**src/rtl/fifo_pkg.sv**
```systemverilog
// Shared types and constants for the FIFO read-side stream adapter.
package fifo_pkg;

  localparam int RD_BUF_DEPTH = 2;
  localparam int RD_OCC_W     = $clog2(RD_BUF_DEPTH + 1);

  // Encoding equals the number of buffered words, so occupancy is the state itself.
  typedef enum logic [RD_OCC_W-1:0] {
    RD_EMPTY = 2'd0,
    RD_ONE   = 2'd1,
    RD_TWO   = 2'd2
  } rd_state_t;

  function automatic logic [RD_OCC_W-1:0] rd_occupancy(input rd_state_t s);
    return s;
  endfunction

endpackage

```
**src/rtl/fifo_stats_counter.sv**
```systemverilog
// Free-running event counter that wraps modulo 2^CNT_WIDTH; cleared only by rst_n.
module fifo_stats_counter #(
  parameter int CNT_WIDTH = 32
) (
  input  logic                 clk,
  input  logic                 rst_n,
  input  logic                 inc,
  output logic [CNT_WIDTH-1:0] count
);

  logic [CNT_WIDTH-1:0] count_reg;

  always_ff @(posedge clk or negedge rst_n) begin
    if (!rst_n) begin
      count_reg <= '0;
    end else if (inc) begin
      count_reg <= count_reg + 1'b1;
    end
  end

  assign count = count_reg;

endmodule

```
**src/rtl/fifo_stream_reader.sv**
```systemverilog
// Drains a show-ahead FIFO pop port into a registered valid/ready stream via a 2-word buffer.
// Optional statistics counters are built when FIFO_RD_STATS_EN is defined.
module fifo_stream_reader
  import fifo_pkg::*;
#(
  parameter int DATA_WIDTH = 8,
  parameter int CNT_WIDTH  = 32
) (
  input  logic                  clk,
  input  logic                  rst_n,
  input  logic                  fifo_empty,
  input  logic [DATA_WIDTH-1:0] fifo_rd_data,
  output logic                  fifo_rd_en,
  input  logic                  flush,
  output logic                  m_valid,
  output logic [DATA_WIDTH-1:0] m_data,
  input  logic                  m_ready,
  output logic [RD_OCC_W-1:0]   occupancy
`ifdef FIFO_RD_STATS_EN
  ,
  output logic [CNT_WIDTH-1:0]  words_out,
  output logic [CNT_WIDTH-1:0]  stall_cycles
`endif
);

  rd_state_t             state_reg, state_next;
  logic [DATA_WIDTH-1:0] buf0_reg, buf0_next;
  logic [DATA_WIDTH-1:0] buf1_reg, buf1_next;
  logic                  push;
  logic                  pop;

  // Pop decision uses only registered state and the FIFO flag, never m_ready;
  // rst_n gates it so the FIFO is left alone while reset is held.
  assign fifo_rd_en = rst_n && !fifo_empty && (state_reg != RD_TWO) && !flush;
  assign push       = fifo_rd_en;
  assign pop        = m_valid && m_ready;

  assign m_valid    = (state_reg != RD_EMPTY);
  assign m_data     = buf0_reg;
  assign occupancy  = rd_occupancy(state_reg);

  always_ff @(posedge clk or negedge rst_n) begin
    if (!rst_n) begin
      state_reg <= RD_EMPTY;
      buf0_reg  <= '0;
      buf1_reg  <= '0;
    end else begin
      state_reg <= state_next;
      buf0_reg  <= buf0_next;
      buf1_reg  <= buf1_next;
    end
  end

  always_comb begin
    state_next = state_reg;
    buf0_next  = buf0_reg;
    buf1_next  = buf1_reg;
    if (flush) begin
      state_next = RD_EMPTY;
    end else begin
      case (state_reg)
        RD_EMPTY: begin
          if (push) begin
            buf0_next  = fifo_rd_data;
            state_next = RD_ONE;
          end
        end
        RD_ONE: begin
          if (push && pop) begin
            buf0_next = fifo_rd_data;
          end else if (push) begin
            buf1_next  = fifo_rd_data;
            state_next = RD_TWO;
          end else if (pop) begin
            state_next = RD_EMPTY;
          end
        end
        RD_TWO: begin
          // Skid word moves to the head; no push is possible while full.
          if (pop) begin
            buf0_next  = buf1_reg;
            state_next = RD_ONE;
          end
        end
        default: state_next = RD_EMPTY;
      endcase
    end
  end

`ifdef FIFO_RD_STATS_EN
  logic stall;
  assign stall = m_valid && !m_ready;

  fifo_stats_counter #(.CNT_WIDTH(CNT_WIDTH)) u_words_out (
    .clk   (clk),
    .rst_n (rst_n),
    .inc   (pop),
    .count (words_out)
  );

  fifo_stats_counter #(.CNT_WIDTH(CNT_WIDTH)) u_stall_cycles (
    .clk   (clk),
    .rst_n (rst_n),
    .inc   (stall),
    .count (stall_cycles)
  );
`endif

endmodule

```
**config.mk**
```make
export PLATFORM = asap7
export DESIGN_NAME = fifo_stream_reader
export DESIGN_NICKNAME = d
export VERILOG_FILES = /design/src/rtl/fifo_pkg.sv /design/src/rtl/fifo_stats_counter.sv /design/src/rtl/fifo_stream_reader.sv
export SDC_FILE = /design/constraint.sdc
export NUM_CORES = 1
export LEC_CHECK = 0
export BUFFER_PORTS_ARGS = -buffer_cell BUFx2_ASAP7_75t_R
export CAP_MARGIN = 5
export CORE_ASPECT_RATIO = 1.75
export CORE_UTILIZATION = 50
export CORNER = BC
export CTS_CLUSTER_SIZE = 20
export DETAILED_ROUTE_END_ITERATION = 8
export PLACE_DENSITY = 0.77
export SETUP_SLACK_MARGIN = 20.0
export SYNTH_ARGS = -nofsm -noshare
export SYNTH_HDL_FRONTEND = slang
export SYNTH_SLANG_ARGS = --single-unit
```
**constraint.sdc**
```tcl
# times in ps, capacitances in fF
create_clock -name clk -period 194 [get_ports clk]
set_input_delay 38.8 -clock clk [delete_from_list [all_inputs] [get_ports clk]]
set_output_delay 38.8 -clock clk [all_outputs]
set_load 0.5 [all_outputs]
```
# ---- After elaboration in Yosys (flattened, before gate mapping)
# Index checks and enable logic that the tools add are counted.
dict set report totals {
  ff_bits 18
  input_bits 13
  out_inout_bits 12
  word_cells 39
}
dict set report op_classes {
  eq_ne 10
  muxes 11
  bitwise 2
  reduce_logical 13
}
# operator n
set ops {}
lappend ops {{two-way mux 8 bit} 3}
lappend ops {{one-hot mux 8 bit (3 select lines)} 1}
lappend ops {{two-way mux 2 bit} 6}
lappend ops {{!= test 3 bit (second input constant)} 3}
lappend ops {{!= test 2 bit (second input constant)} 4}
lappend ops {{AND reduction 4 bit} 2}
lappend ops {{one-hot mux 2 bit (3 select lines)} 1}
lappend ops {{logical AND 1 bit} 5}
lappend ops {{AND reduction 5 bit} 1}
lappend ops {{!= test 4 bit (second input constant)} 1}
lappend ops {{nonzero test 3 bit} 1}
lappend ops {{== test 2 x 1 -> 1 bit (second input constant)} 1}
lappend ops {{== test 2 bit (second input constant)} 1}
lappend ops {{logical NOT 1 bit} 2}
lappend ops {{logical NOT 2 bit} 1}
lappend ops {{inverter 1 bit} 2}
lappend ops {{nonzero test 2 bit} 1}

# ---- Logic depth before layout (Yosys ltp)
# Gate-level depths: netlist of the first run.
dict set report logic_depth {
  ltp_word 8
  ltp_mapped 6
  ltp_nobuf 4
}

# ---- Worst setup path before layout of the first run
# Ideal clock, no wire load.
dict set report synth_path {
  kind {reg-to-reg}
  startpoint {reg state_reg[1] (netlist: occupancy[1])}
  endpoint {reg buf1_reg[0]}
  arrival_time_ps 144.4
  path_slack_ps 34.9
  path_stages_with_launch 7
  path_buffers 2
  synth_period_minus_slack_ps 159.1
  path_cell_list {DFFASRHQNx1 -> INVx2 -> OR5x1 -> BUFx6f -> BUFx12f -> NAND2x1 -> OA21x2}
}
dict set report synth_between {
  elab_chain_cells 6
  word_cells_on_any_way 9
  classes_between {eq/ne (2); bitwise (1); reduce/logical (6)}
}
# element line
set synth_rtl {}
lappend synth_rtl {{start: declaration} fifo_stream_reader.sv:26} ;# rd_state_t state_reg, state_next;
lappend synth_rtl {{start signal: assignment} fifo_stream_reader.sv:48} ;# state_reg <= state_next;
lappend synth_rtl {{!= test 2 bit} fifo_stream_reader.sv:34} ;# assign fifo_rd_en = rst_n && !fifo_empty && (state_reg != RD_TWO) && !flush;
lappend synth_rtl {{logical AND 1 bit (2 in a row)} fifo_stream_reader.sv:34}
lappend synth_rtl {{logical AND 1 bit} fifo_stream_reader.sv:69} ;# if (push && pop) begin
lappend synth_rtl {{inverter 1 bit (no line)} --}
lappend synth_rtl {{AND reduction 4 bit (no line) *} --}
lappend synth_rtl {{end signal: assignment} fifo_stream_reader.sv:50} ;# buf1_reg <= buf1_next;
lappend synth_rtl {{end: declaration} fifo_stream_reader.sv:28} ;# logic [DATA_WIDTH-1:0] buf1_reg, buf1_next;
# Every way passes the cells marked *; elsewhere a longest branch is shown, timed or not.
# A chain may end at the register's enable or synchronous reset.

# ---- Worst setup path after layout of the first run
dict set report layout_path {
  startpoint {reg state_reg[1] (netlist: occupancy[1])}
  endpoint {out fifo_rd_en}
}
dict set report layout_between {
  elab_chain_cells 3
}
# element line
set layout_rtl {}
lappend layout_rtl {{!= test 2 bit} fifo_stream_reader.sv:34}
lappend layout_rtl {{logical AND 1 bit (2 in a row)} fifo_stream_reader.sv:34}
lappend layout_rtl {{end: declaration} fifo_stream_reader.sv:13} ;# output logic fifo_rd_en,
# No other way between the ends.

==> results.sh, run 1 <==
export IMPL_dp_cells=197
export IMPL_max_freq_mhz=5390
export IMPL_path_class="reg -> out"
export IMPL_vias_per_cell=5.29
export IMPL_p_leak_nw=11.2
export IMPL_finish_net_count=174
export IMPL_insertion_delay_ps=33
export IMPL_chipHeight_microns=9.21
export IMPL_synth_cell_types=22
export IMPL_clock_tree_htree_level_count=1
export IMPL_yosysSeqAreaShare_pct=45.9
export IMPL_die_area_sq_um=56.4
export IMPL_grt_usage_pct=6.39
export IMPL_grt_max_degree=21
export IMPL_layout_area_overhead_vs_synth_pct=37.9
export IMPL_synth_top_area_cell="DFFASRHQNx1"
export IMPL_hp_class="in -> async"
export IMPL_hold_viol_final=0
export IMPL_grt_use_m4_pct=2.60
export IMPL_cts_made_buffers=3
export IMPL_place_ws_ps=25.4
export IMPL_place_port_buffers=24
export IMPL_tightest_slew_ps=43.7
export IMPL_grt_overflow=0
export IMPL_powerDensity_nw_per_um2=18400
export IMPL_synth_area_leaders="DFFASRHQNx1 46%, AOI22x1 7.9%, OA211x2 7.9%"
export IMPL_skew_ps=2.22
export IMPL_drv_slew=0
export IMPL_drtPass1Iterations=2
export IMPL_grt_m2_usage_pct=12.7
export IMPL_drc=0
export IMPL_critPathMaxFanout=2
export IMPL_m3_usage_pct=12.9
export IMPL_r2r_start="occupancy[0]$_DFFE_PN0P_"
export IMPL_finalWirelength_microns=278
export IMPL_clock_path_buffers=2
export IMPL_cp_arrival_ps=147
export IMPL_synth_seq_cells=18
export IMPL_cts_sinks=18
export IMPL_dp_hpwl_microns=203
export IMPL_r2r_end="m_data[5]$_DFFE_PN0P_"
export IMPL_synth_area_per_cell_sq_um=0.143
export IMPL_ctsHoldBuffers=0
export IMPL_rr_worst_depth=6
export IMPL_maxSlewHeadroom_pct=86.3
export IMPL_setup_tns_ps=0
export IMPL_cts_tree="built"
export IMPL_chipWidth_microns=6.12
export IMPL_wire_per_inst_microns=1.31
export IMPL_drive_gt1_share_pct=45.0
export IMPL_synth_top_area_share_pct=45.9
export IMPL_pin_count=25
export IMPL_fin_util_pct=72.1
export IMPL_fin_cells=212
export IMPL_cts_root_buf="BUFx2"
export IMPL_antenna_cells=0
export IMPL_initialDrtViolationCount=13
export IMPL_grt_setup_unrepaired="yes"
export IMPL_ir_drop_v=0.00446
export IMPL_status="finished clean"
export IMPL_clk_pin_slew_ps=22
export IMPL_coreArea_sq_um=28.4
export IMPL_final_setup_viol_count=0
export IMPL_final_setup_worst_slack_ps=8.38
export IMPL_syn_inst=104
export IMPL_fin_crit_ps=186
export IMPL_endpoint_kind="output port"
export IMPL_period_share_pct=95.7
export IMPL_power_mw=0.377
export IMPL_routabilityCongestion=0.519
export IMPL_grt_pass1_wl_microns=458
export IMPL_start_util_pct=52.3
export IMPL_top_usage_layer="M3"
export IMPL_drtAntennaViolNets=0
export IMPL_start_kind="flip-flop"
export IMPL_maxCapViolCount=0
export IMPL_required_ps=155
export IMPL_row_count=26
export IMPL_vias=1122
export IMPL_r2r_slack_ps=20
export IMPL_synth_area_sq_um=14.9
export IMPL_grt_pass1_vias=1088
export IMPL_ys_warn_count=1
## cells in the mapped netlist
cell type,count
INVx1,22
TIEHIx1,1
OR3x2,1
AND2x2,1
OA21x2,10
BUFx2,2
AO31x2,1
AND3x1,1
AOI22x1,8
BUFx6f,1
OR2x2,1
AND4x1,1
NAND2x1,10
OR4x1,2
NAND3x2,1
BUFx12f,1
OR5x1,1
OA211x2,10
OR3x1,9
DFFASRHQNx1,18
INVx2,1
BUFx3,1
## metal layers
metal  vias to the layer above  routed length [microns]  part of all wire, %
M1                         444                        -                    -
M6                           0                        0                    0
M7                           -                        0                    0
M3                          61                      147                   53
M2                         600                       88                   32
M5                           0                       14                  5.0
M4                          17                       28                   10
## placed cells by master, fill, tap and decap left out
cell type	instances
AND2x4	1
OR3x2	1
INVx1	21
AOI22x1	8
BUFx2	25
OA21x2	10
OR2x2	1
NAND2x2	1
TIEHIx1	18
DFFASRHQNx1	18
OR5x1	1
OA211x2	10
AO31x2	1
BUFx3	13
OR3x1	9
AND4x1	1
BUFx8	1
INVx3	1
BUFx6f	5
NAND3x2	1
NAND2x1	9
AND3x1	1
INVx2	1
OR4x1	2
## worst max-delay path by stage
stage	from	endpoint	slack, ps	cells after the start
3_5_place_dp	flush	buf1_reg[7]$_DFFE_PN0P_	25	6
2_1_floorplan	occupancy[1]$_DFFE_PN0P_	buf1_reg[0]$_DFFE_PN0P_	35	6
3_3_place_gp	flush	buf1_reg[7]$_DFFE_PN0P_	26	6
4_1_cts	occupancy[1]$_DFFE_PN0P_	fifo_rd_en	8	5
6_report	occupancy[1]$_DFFE_PN0P_	fifo_rd_en	8	5
5_1_grt	occupancy[1]$_DFFE_PN0P_	fifo_rd_en	3	5
## critical path, cell delays in order, from the launching register on
cell and delay [ps]:
DFFASRHQNx1 50, INVx2 9, AND2x4 14, OR4x1 22
INVx1 7, BUFx3 12
## stage by stage
step	area, sq um	hold slack (ps)
2_1_floorplan	15.6	21.9
3_3_place_gp	18.7	38.3
3_5_place_dp	18.7	38.5
4_1_cts	19.8	17.9
5_1_grt	20.5	17.5
6_report	20.5	17.6
## cell type report
| class | count | area [sq um] |
|---|---|---|
| Fill cell | 156 | 7.95 |
| Sequential cell | 18 | 6.82 |
| Multi-Input combinational cell | 57 | 6.44 |
| Timing Repair Buffer | 40 | 3.47 |
| Tap cell | 52 | 1.52 |
| Inverter | 23 | 1.05 |
| Tie cell | 18 | 0.787 |
| Clock buffer | 4 | 0.394 |
## cell families after synthesis
family                 synth area share [%]
and+or+nand+nor                        18.4
buffers and inverters                  11.2
DFF                                    45.9
other                                 0.294
AOI/OAI and AO/OA                      24.1
## power by group
group          total, mW  internal, mW  switching [mW]  leakage [nW]
Combinational      0.109        0.0624          0.0465          8.69
Clock             0.0866        0.0441          0.0425         0.283
Sequential         0.182         0.161          0.0207          2.21
Total              0.377         0.268           0.110          11.2
## timing repair
action	CTS	global route
cloned	1	0
pin swaps	1	11
hold endpoints to repair	0	0
setup buffers	5	5
gates resized for setup	6	4
endpoints found under the setup margin	2	17
Power figures use the tool's default switching activity.
==> run 2: changes to the inputs <==
CORE_UTILIZATION = 40   (was 50)
PLACE_DENSITY = 0.65   (was 0.77)
==> run 2 against run 1 <==
Via count down 5.6%. Sequential power barely moved. Non-clock buffer count is 4 lower. Total power shrank 0.40%. Cell count increased by 0.94%. Worst setup slack improved by 2.8 ps. Sequential share of layout area grew 0.095 points. Highest routed layer unchanged.
==> results.sh, run 2 (same netlist as run 1, synthesis figures left out) <==
export IMPL_hold_viol_final=0
export IMPL_clock_path_buffers=2
export IMPL_cts_made_buffers=3
export IMPL_grt_overflow=0
export IMPL_die_area_sq_um=66.5
export IMPL_dp_hpwl_microns=216
export IMPL_clock_tree_htree_level_count=1
export IMPL_pin_count=25
export IMPL_max_freq_mhz=5470
export IMPL_power_internal_mw=0.267
export IMPL_r2r_start="occupancy[1]$_DFFE_PN0P_"
export IMPL_initialDrtViolationCount=16
export IMPL_chipWidth_microns=6.61
export IMPL_grt_pass1_vias=1067
export IMPL_cp_arrival_ps=144
export IMPL_mostFrequentLayoutCell="BUFx2"
export IMPL_grt_setup_unrepaired="yes"
export IMPL_wire_per_inst_microns=1.29
export IMPL_switching_share_pct=29.0
export IMPL_drc=0
export IMPL_coreArea_sq_um=35.5
export IMPL_final_setup_worst_slack_ps=11.1
export IMPL_powerDensity_nw_per_um2=18400
export IMPL_worstPathCellList="INVx2 > AND2x4 > OR4x1 > INVx1 > BUFx3"
export IMPL_ir_drop_v=0.00757
export IMPL_clk_pin_slew_ps=23
export IMPL_hp_class="in -> async"
export IMPL_setup_tns_ps=0
export IMPL_finalWirelength_microns=276
export IMPL_maxCapViolCount=0
export IMPL_cts_root_buf="BUFx2"
export IMPL_start_util_pct=41.8
export IMPL_max_stage_delay_ps=49
export IMPL_pwr_share_clk_pct=23.1
export IMPL_drv_slew=0
export IMPL_power_frac_seq_pct=48.4
export IMPL_cts_sinks=18
export IMPL_endpoint_kind="output port"
export IMPL_critPathMaxFanout=2
export IMPL_finish_net_count=170
export IMPL_final_setup_viol_count=0
export IMPL_routabilityCongestion=0.500
export IMPL_drtAntennaViolNets=0
export IMPL_required_ps=155
export IMPL_ctsHoldBuffers=0
export IMPL_period_share_pct=94.3
export IMPL_p_leak_nw=10.9
export IMPL_drive_gt1_share_pct=43.6
export IMPL_row_count=29
export IMPL_tightest_slew_ps=46.0
export IMPL_status="finished clean"
export IMPL_skew_ps=1.40
export IMPL_maxSlewHeadroom_pct=85.6
export IMPL_place_port_buffers=24
export IMPL_crit_path_start="occupancy[1]$_DFFE_PN0P_"
export IMPL_path_class="reg -> out"
export IMPL_place_ws_ps=24.4
export IMPL_fin_crit_ps=183
export IMPL_final_cell_mix="24 x BUFx2, 21 x INVx1, 18 x DFFASRHQNx1, 18 x TIEHIx1"
export IMPL_chipHeight_microns=10.1
export IMPL_drtPass1Iterations=3
export IMPL_vias=1059
export IMPL_start_kind="flip-flop"
export IMPL_vias_per_cell=4.95
export IMPL_cts_tree="built"
export IMPL_insertion_delay_ps=32
export IMPL_grt_max_degree=21
export IMPL_switching_power_mw=0.109
export IMPL_layout_area_overhead_vs_synth_pct=37.5
export IMPL_antenna_cells=0
export IMPL_combPwrFrac_pct=28.5
export IMPL_critPathSlowestCell="DFFASRHQNx1"
export IMPL_grt_pass1_wl_microns=441
export IMPL_grt_usage_pct=5.19
==> run 2: cell count changes in the layout (fill, tap and decap cells not counted) <==
cell / previous run / this run
BUFx3: 13 / 8
BUFx6f: 5 / 7
BUFx2: 25 / 24
INVx2: 1 / 2
INVx3: 1 / 0
==> run 2: timing repair <==
| action | 4_1_cts | 5_1_grt |
|---|---|---|
| pin swaps | 1 | 4 |
| setup buffers | 5 | 2 |
| resized for setup | 4 | 6 |
| setup endpoints to repair | 2 | 16 |
==> run 2: worst max-delay path, delay by kind of cell, from the launching register on <==
kind,cells,cell delay [ps]
simple gates,2,36
flops,1,49
buf+inv,3,26
==> run 2: per-stage QoR <==
stage	power (mW)	hold slack, ps	cell area [sq um]	instances	utilization [%]
finish	0.376	18.4	20.4	214	57.5
global route	0.387	18.1	20.4	214	57.5
CTS	0.374	18.7	19.9	212	56.1
detailed placement	0.285	38.6	18.9	203	53.2
global placement	0.283	38.3	18.9	203	53.2
floorplan	0.251	21.9	15.6	121	-
==> run 2: power by group through the flow <==
stage	clock network, mW	registers, mW	logic (mW)
2_1_floorplan	0	0.184	0.0672
3_3_place_gp	0	0.186	0.0971
3_5_place_dp	0	0.186	0.0983
4_1_cts	0.0876	0.182	0.104
5_1_grt	0.0905	0.183	0.113
6_report	0.0870	0.182	0.107
==> run 2: per-layer routing <==
layer | routed length (microns) | GRT usage [%]
M6 | 0 | 0
M5 | 15 | 2.77
M4 | 25 | 1.74
M2 | 84 | 9.17
M3 | 149 | 11.4
M7 | 0 | 0
==> run 2: layout make-up <==
| class | instances | area [sq um] |
|---|---|---|
| fillers | 213 | 15.1 |
| flip-flops and latches | 18 | 6.82 |
| multi-input cells | 57 | 6.44 |
| repair buffers | 36 | 3.25 |
| well taps | 58 | 1.69 |
| inverters | 23 | 1.04 |
| tie cells | 18 | 0.787 |
| clock buffers | 4 | 0.394 |
==> run 2: path summary, 6_finish.rpt <==
path	to	slack [ps]	depth (start not counted)
max in group asynchronous	occupancy[0]$_DFFE_PN0P_	164	2
worst min-delay path	buf1_reg[6]$_DFFE_PN0P_	18	2
worst max register to register	buf1_reg[0]$_DFFE_PN0P_	18	7
worst max-delay path	fifo_rd_en	11	5
min in group clk	buf1_reg[6]$_DFFE_PN0P_	19	2
worst min register to register	m_data[6]$_DFFE_PN0P_	38	1
==> run 3: changes to the inputs <==
--- a/config.mk
+++ b/config.mk
@@ -8,4 +8,5 @@
 export BUFFER_PORTS_ARGS = -buffer_cell BUFx2_ASAP7_75t_R
-export CAP_MARGIN = 5
+export CAP_MARGIN = 20
 export CORE_ASPECT_RATIO = 1.75
+export CORE_MARGIN = 1
 export CORE_UTILIZATION = 40
==> constraint.sdc (replaced) <==
# times in ps, capacitances in fF
create_clock -name clk -period 194 [get_ports clk]
set_input_delay 29.1 -clock clk [delete_from_list [all_inputs] [get_ports clk]]
set_output_delay 29.1 -clock clk [all_outputs]
set_load 0.5 [all_outputs]
==> run 3 against run 2 <==
Via count down 0.94%. Sequential share of layout area up 0.61 points. Hold slack worse by 9.8 ps. Sequential power about the same. Critical path type unchanged.
==> results.sh, run 3 (same netlist as run 1, synthesis figures left out) <==
export IMPL_drv_slew=0
export IMPL_worstPathCellList="INVx2 > AND2x4 > OR4x1 > INVx1 > BUFx3"
export IMPL_path_class="reg -> out"
export IMPL_chipHeight_microns=10.1
export IMPL_cts_made_buffers=3
export IMPL_endpoint_kind="output port"
export IMPL_drtAntennaViolNets=0
export IMPL_drc=0
export IMPL_dp_hpwl_microns=212
export IMPL_rr_worst_depth=6
export IMPL_fill_cells=202
export IMPL_fin_crit_ps=173
export IMPL_skew_ps=2.23
export IMPL_routabilityCongestion=0.502
export IMPL_ir_drop_v=0.00596
export IMPL_antenna_cells=0
export IMPL_clock_tree_htree_level_count=1
export IMPL_clock_path_buffers=2
export IMPL_grt_max_degree=21
export IMPL_chipWidth_microns=6.61
export IMPL_critPathSlowestCell="DFFASRHQNx1"
export IMPL_vias=1049
export IMPL_start_kind="flip-flop"
export IMPL_cts_sinks=18
export IMPL_maxSlewHeadroom_pct=85.7
export IMPL_start_util_pct=41.8
export IMPL_cp_arrival_ps=144
export IMPL_finalWirelength_microns=275
export IMPL_pin_count=25
export IMPL_layout_area_overhead_vs_synth_pct=35.0
export IMPL_critPathMaxFanout=2
export IMPL_maxCapViolCount=0
export IMPL_hp_class="in -> async"
export IMPL_grt_usage_pct=5.02
export IMPL_insertion_delay_ps=32
export IMPL_multi_input_area_sq_um=6.40
export IMPL_finish_net_count=170
export IMPL_wire_per_inst_microns=1.29
export IMPL_final_cell_mix="27 x BUFx2, 21 x INVx1, 18 x DFFASRHQNx1, 18 x TIEHIx1"
export IMPL_r2r_end="buf1_reg[0]$_DFFE_PN0P_"
export IMPL_seq_area_sq_um=6.82
export IMPL_mostFrequentLayoutCell="BUFx2"
export IMPL_grt_overflow=0
export IMPL_coreArea_sq_um=35.5
export IMPL_drive_gt1_share_pct=43.6
export IMPL_drtPass1Iterations=3
export IMPL_grt_pass1_vias=1025
export IMPL_r2r_slack_ps=24
export IMPL_cts_tree="built"
export IMPL_max_freq_mhz=5770
export IMPL_tightest_slew_ps=45.9
export IMPL_powerDensity_nw_per_um2=18500
export IMPL_clk_pin_slew_ps=22
export IMPL_initialDrtViolationCount=18
export IMPL_required_ps=165
export IMPL_die_area_sq_um=66.5
export IMPL_p_leak_nw=10.3
export IMPL_row_count=29
export IMPL_status="finished clean"
export IMPL_place_port_buffers=24
export IMPL_setup_tns_ps=0
export IMPL_grt_setup_unrepaired="yes"
export IMPL_grt_pass1_wl_microns=434
export IMPL_hold_ws_ps=8.59
export IMPL_period_share_pct=89.4
export IMPL_final_setup_viol_count=0
export IMPL_max_stage_delay_ps=49
export IMPL_cts_root_buf="BUFx2"
export IMPL_r2r_start="occupancy[1]$_DFFE_PN0P_"
export IMPL_hold_viol_final=0
export IMPL_vias_per_cell=4.90
## run 3: timing repair
action	CTS	global route
gates resized for setup	1	5
pin swaps	1	4
setup buffers	4	3
hold buffers	0	0
setup endpoints to repair	1	3
gates cloned	0	1
## run 3: how the worst max path moves through the flow
stage                     slack [ps]                startpoint  cells after the start                      end
final                             21  occupancy[1]$_DFFE_PN0P_                      5               fifo_rd_en
after global placement            30  occupancy[1]$_DFFE_PN0P_                      5  buf1_reg[5]$_DFFE_PN0P_
after CTS                         18  occupancy[0]$_DFFE_PN0P_                      4             occupancy[0]
after floorplan                   35  occupancy[1]$_DFFE_PN0P_                      6  buf1_reg[0]$_DFFE_PN0P_
after detailed placement          29  occupancy[1]$_DFFE_PN0P_                      5  buf1_reg[0]$_DFFE_PN0P_
after global routing              17  occupancy[1]$_DFFE_PN0P_                      5               fifo_rd_en
## run 3: layer usage
metal | vias up | GRT usage, % | wire [microns]
M3 | 43 | 10.9 | 148
M2 | 556 | 8.96 | 89
M5 | 0 | 2.20 | 13
M6 | 0 | 0 | 0
M1 | 436 | - | -
M7 | - | 0 | 0
M4 | 14 | 2.25 | 24
## run 3: critical path, delay by kind of cell, from the launching register on
kind	cells	cell delay (ps)
flip-flops	1	49
buffers and inverters	3	26
AND/OR/NAND/NOR	2	36
## run 3: metrics by stage
stage,cell area (sq um),setup WS [ps],total power [mW],util [%],instances
after floorplan,15.6,34.9,0.251,-,121
after global placement,18.7,29.7,0.283,52.8,202
after detailed placement,18.7,28.8,0.284,52.8,202
after CTS,19.6,18.2,0.371,55.0,210
after global routing,20.1,17.0,0.384,56.5,214
final,20.1,20.5,0.372,56.5,214
## run 3: layout make-up
class,instances,share of cell area (%)
Tap cell,58,8.43
Clock buffer,4,1.96
Timing Repair Buffer,36,14.5
Sequential cell,18,34.0
Multi-Input combinational cell,57,31.9
Inverter,23,5.23
Tie cell,18,3.92
## run 3: report_power, final
group / internal, mW / leakage, nW / total [mW] / switching (mW)
logic: 0.0586 / 7.83 / 0.104 / 0.0452
registers: 0.161 / 2.21 / 0.182 / 0.0204
clock network: 0.0441 / 0.283 / 0.0861 / 0.0420
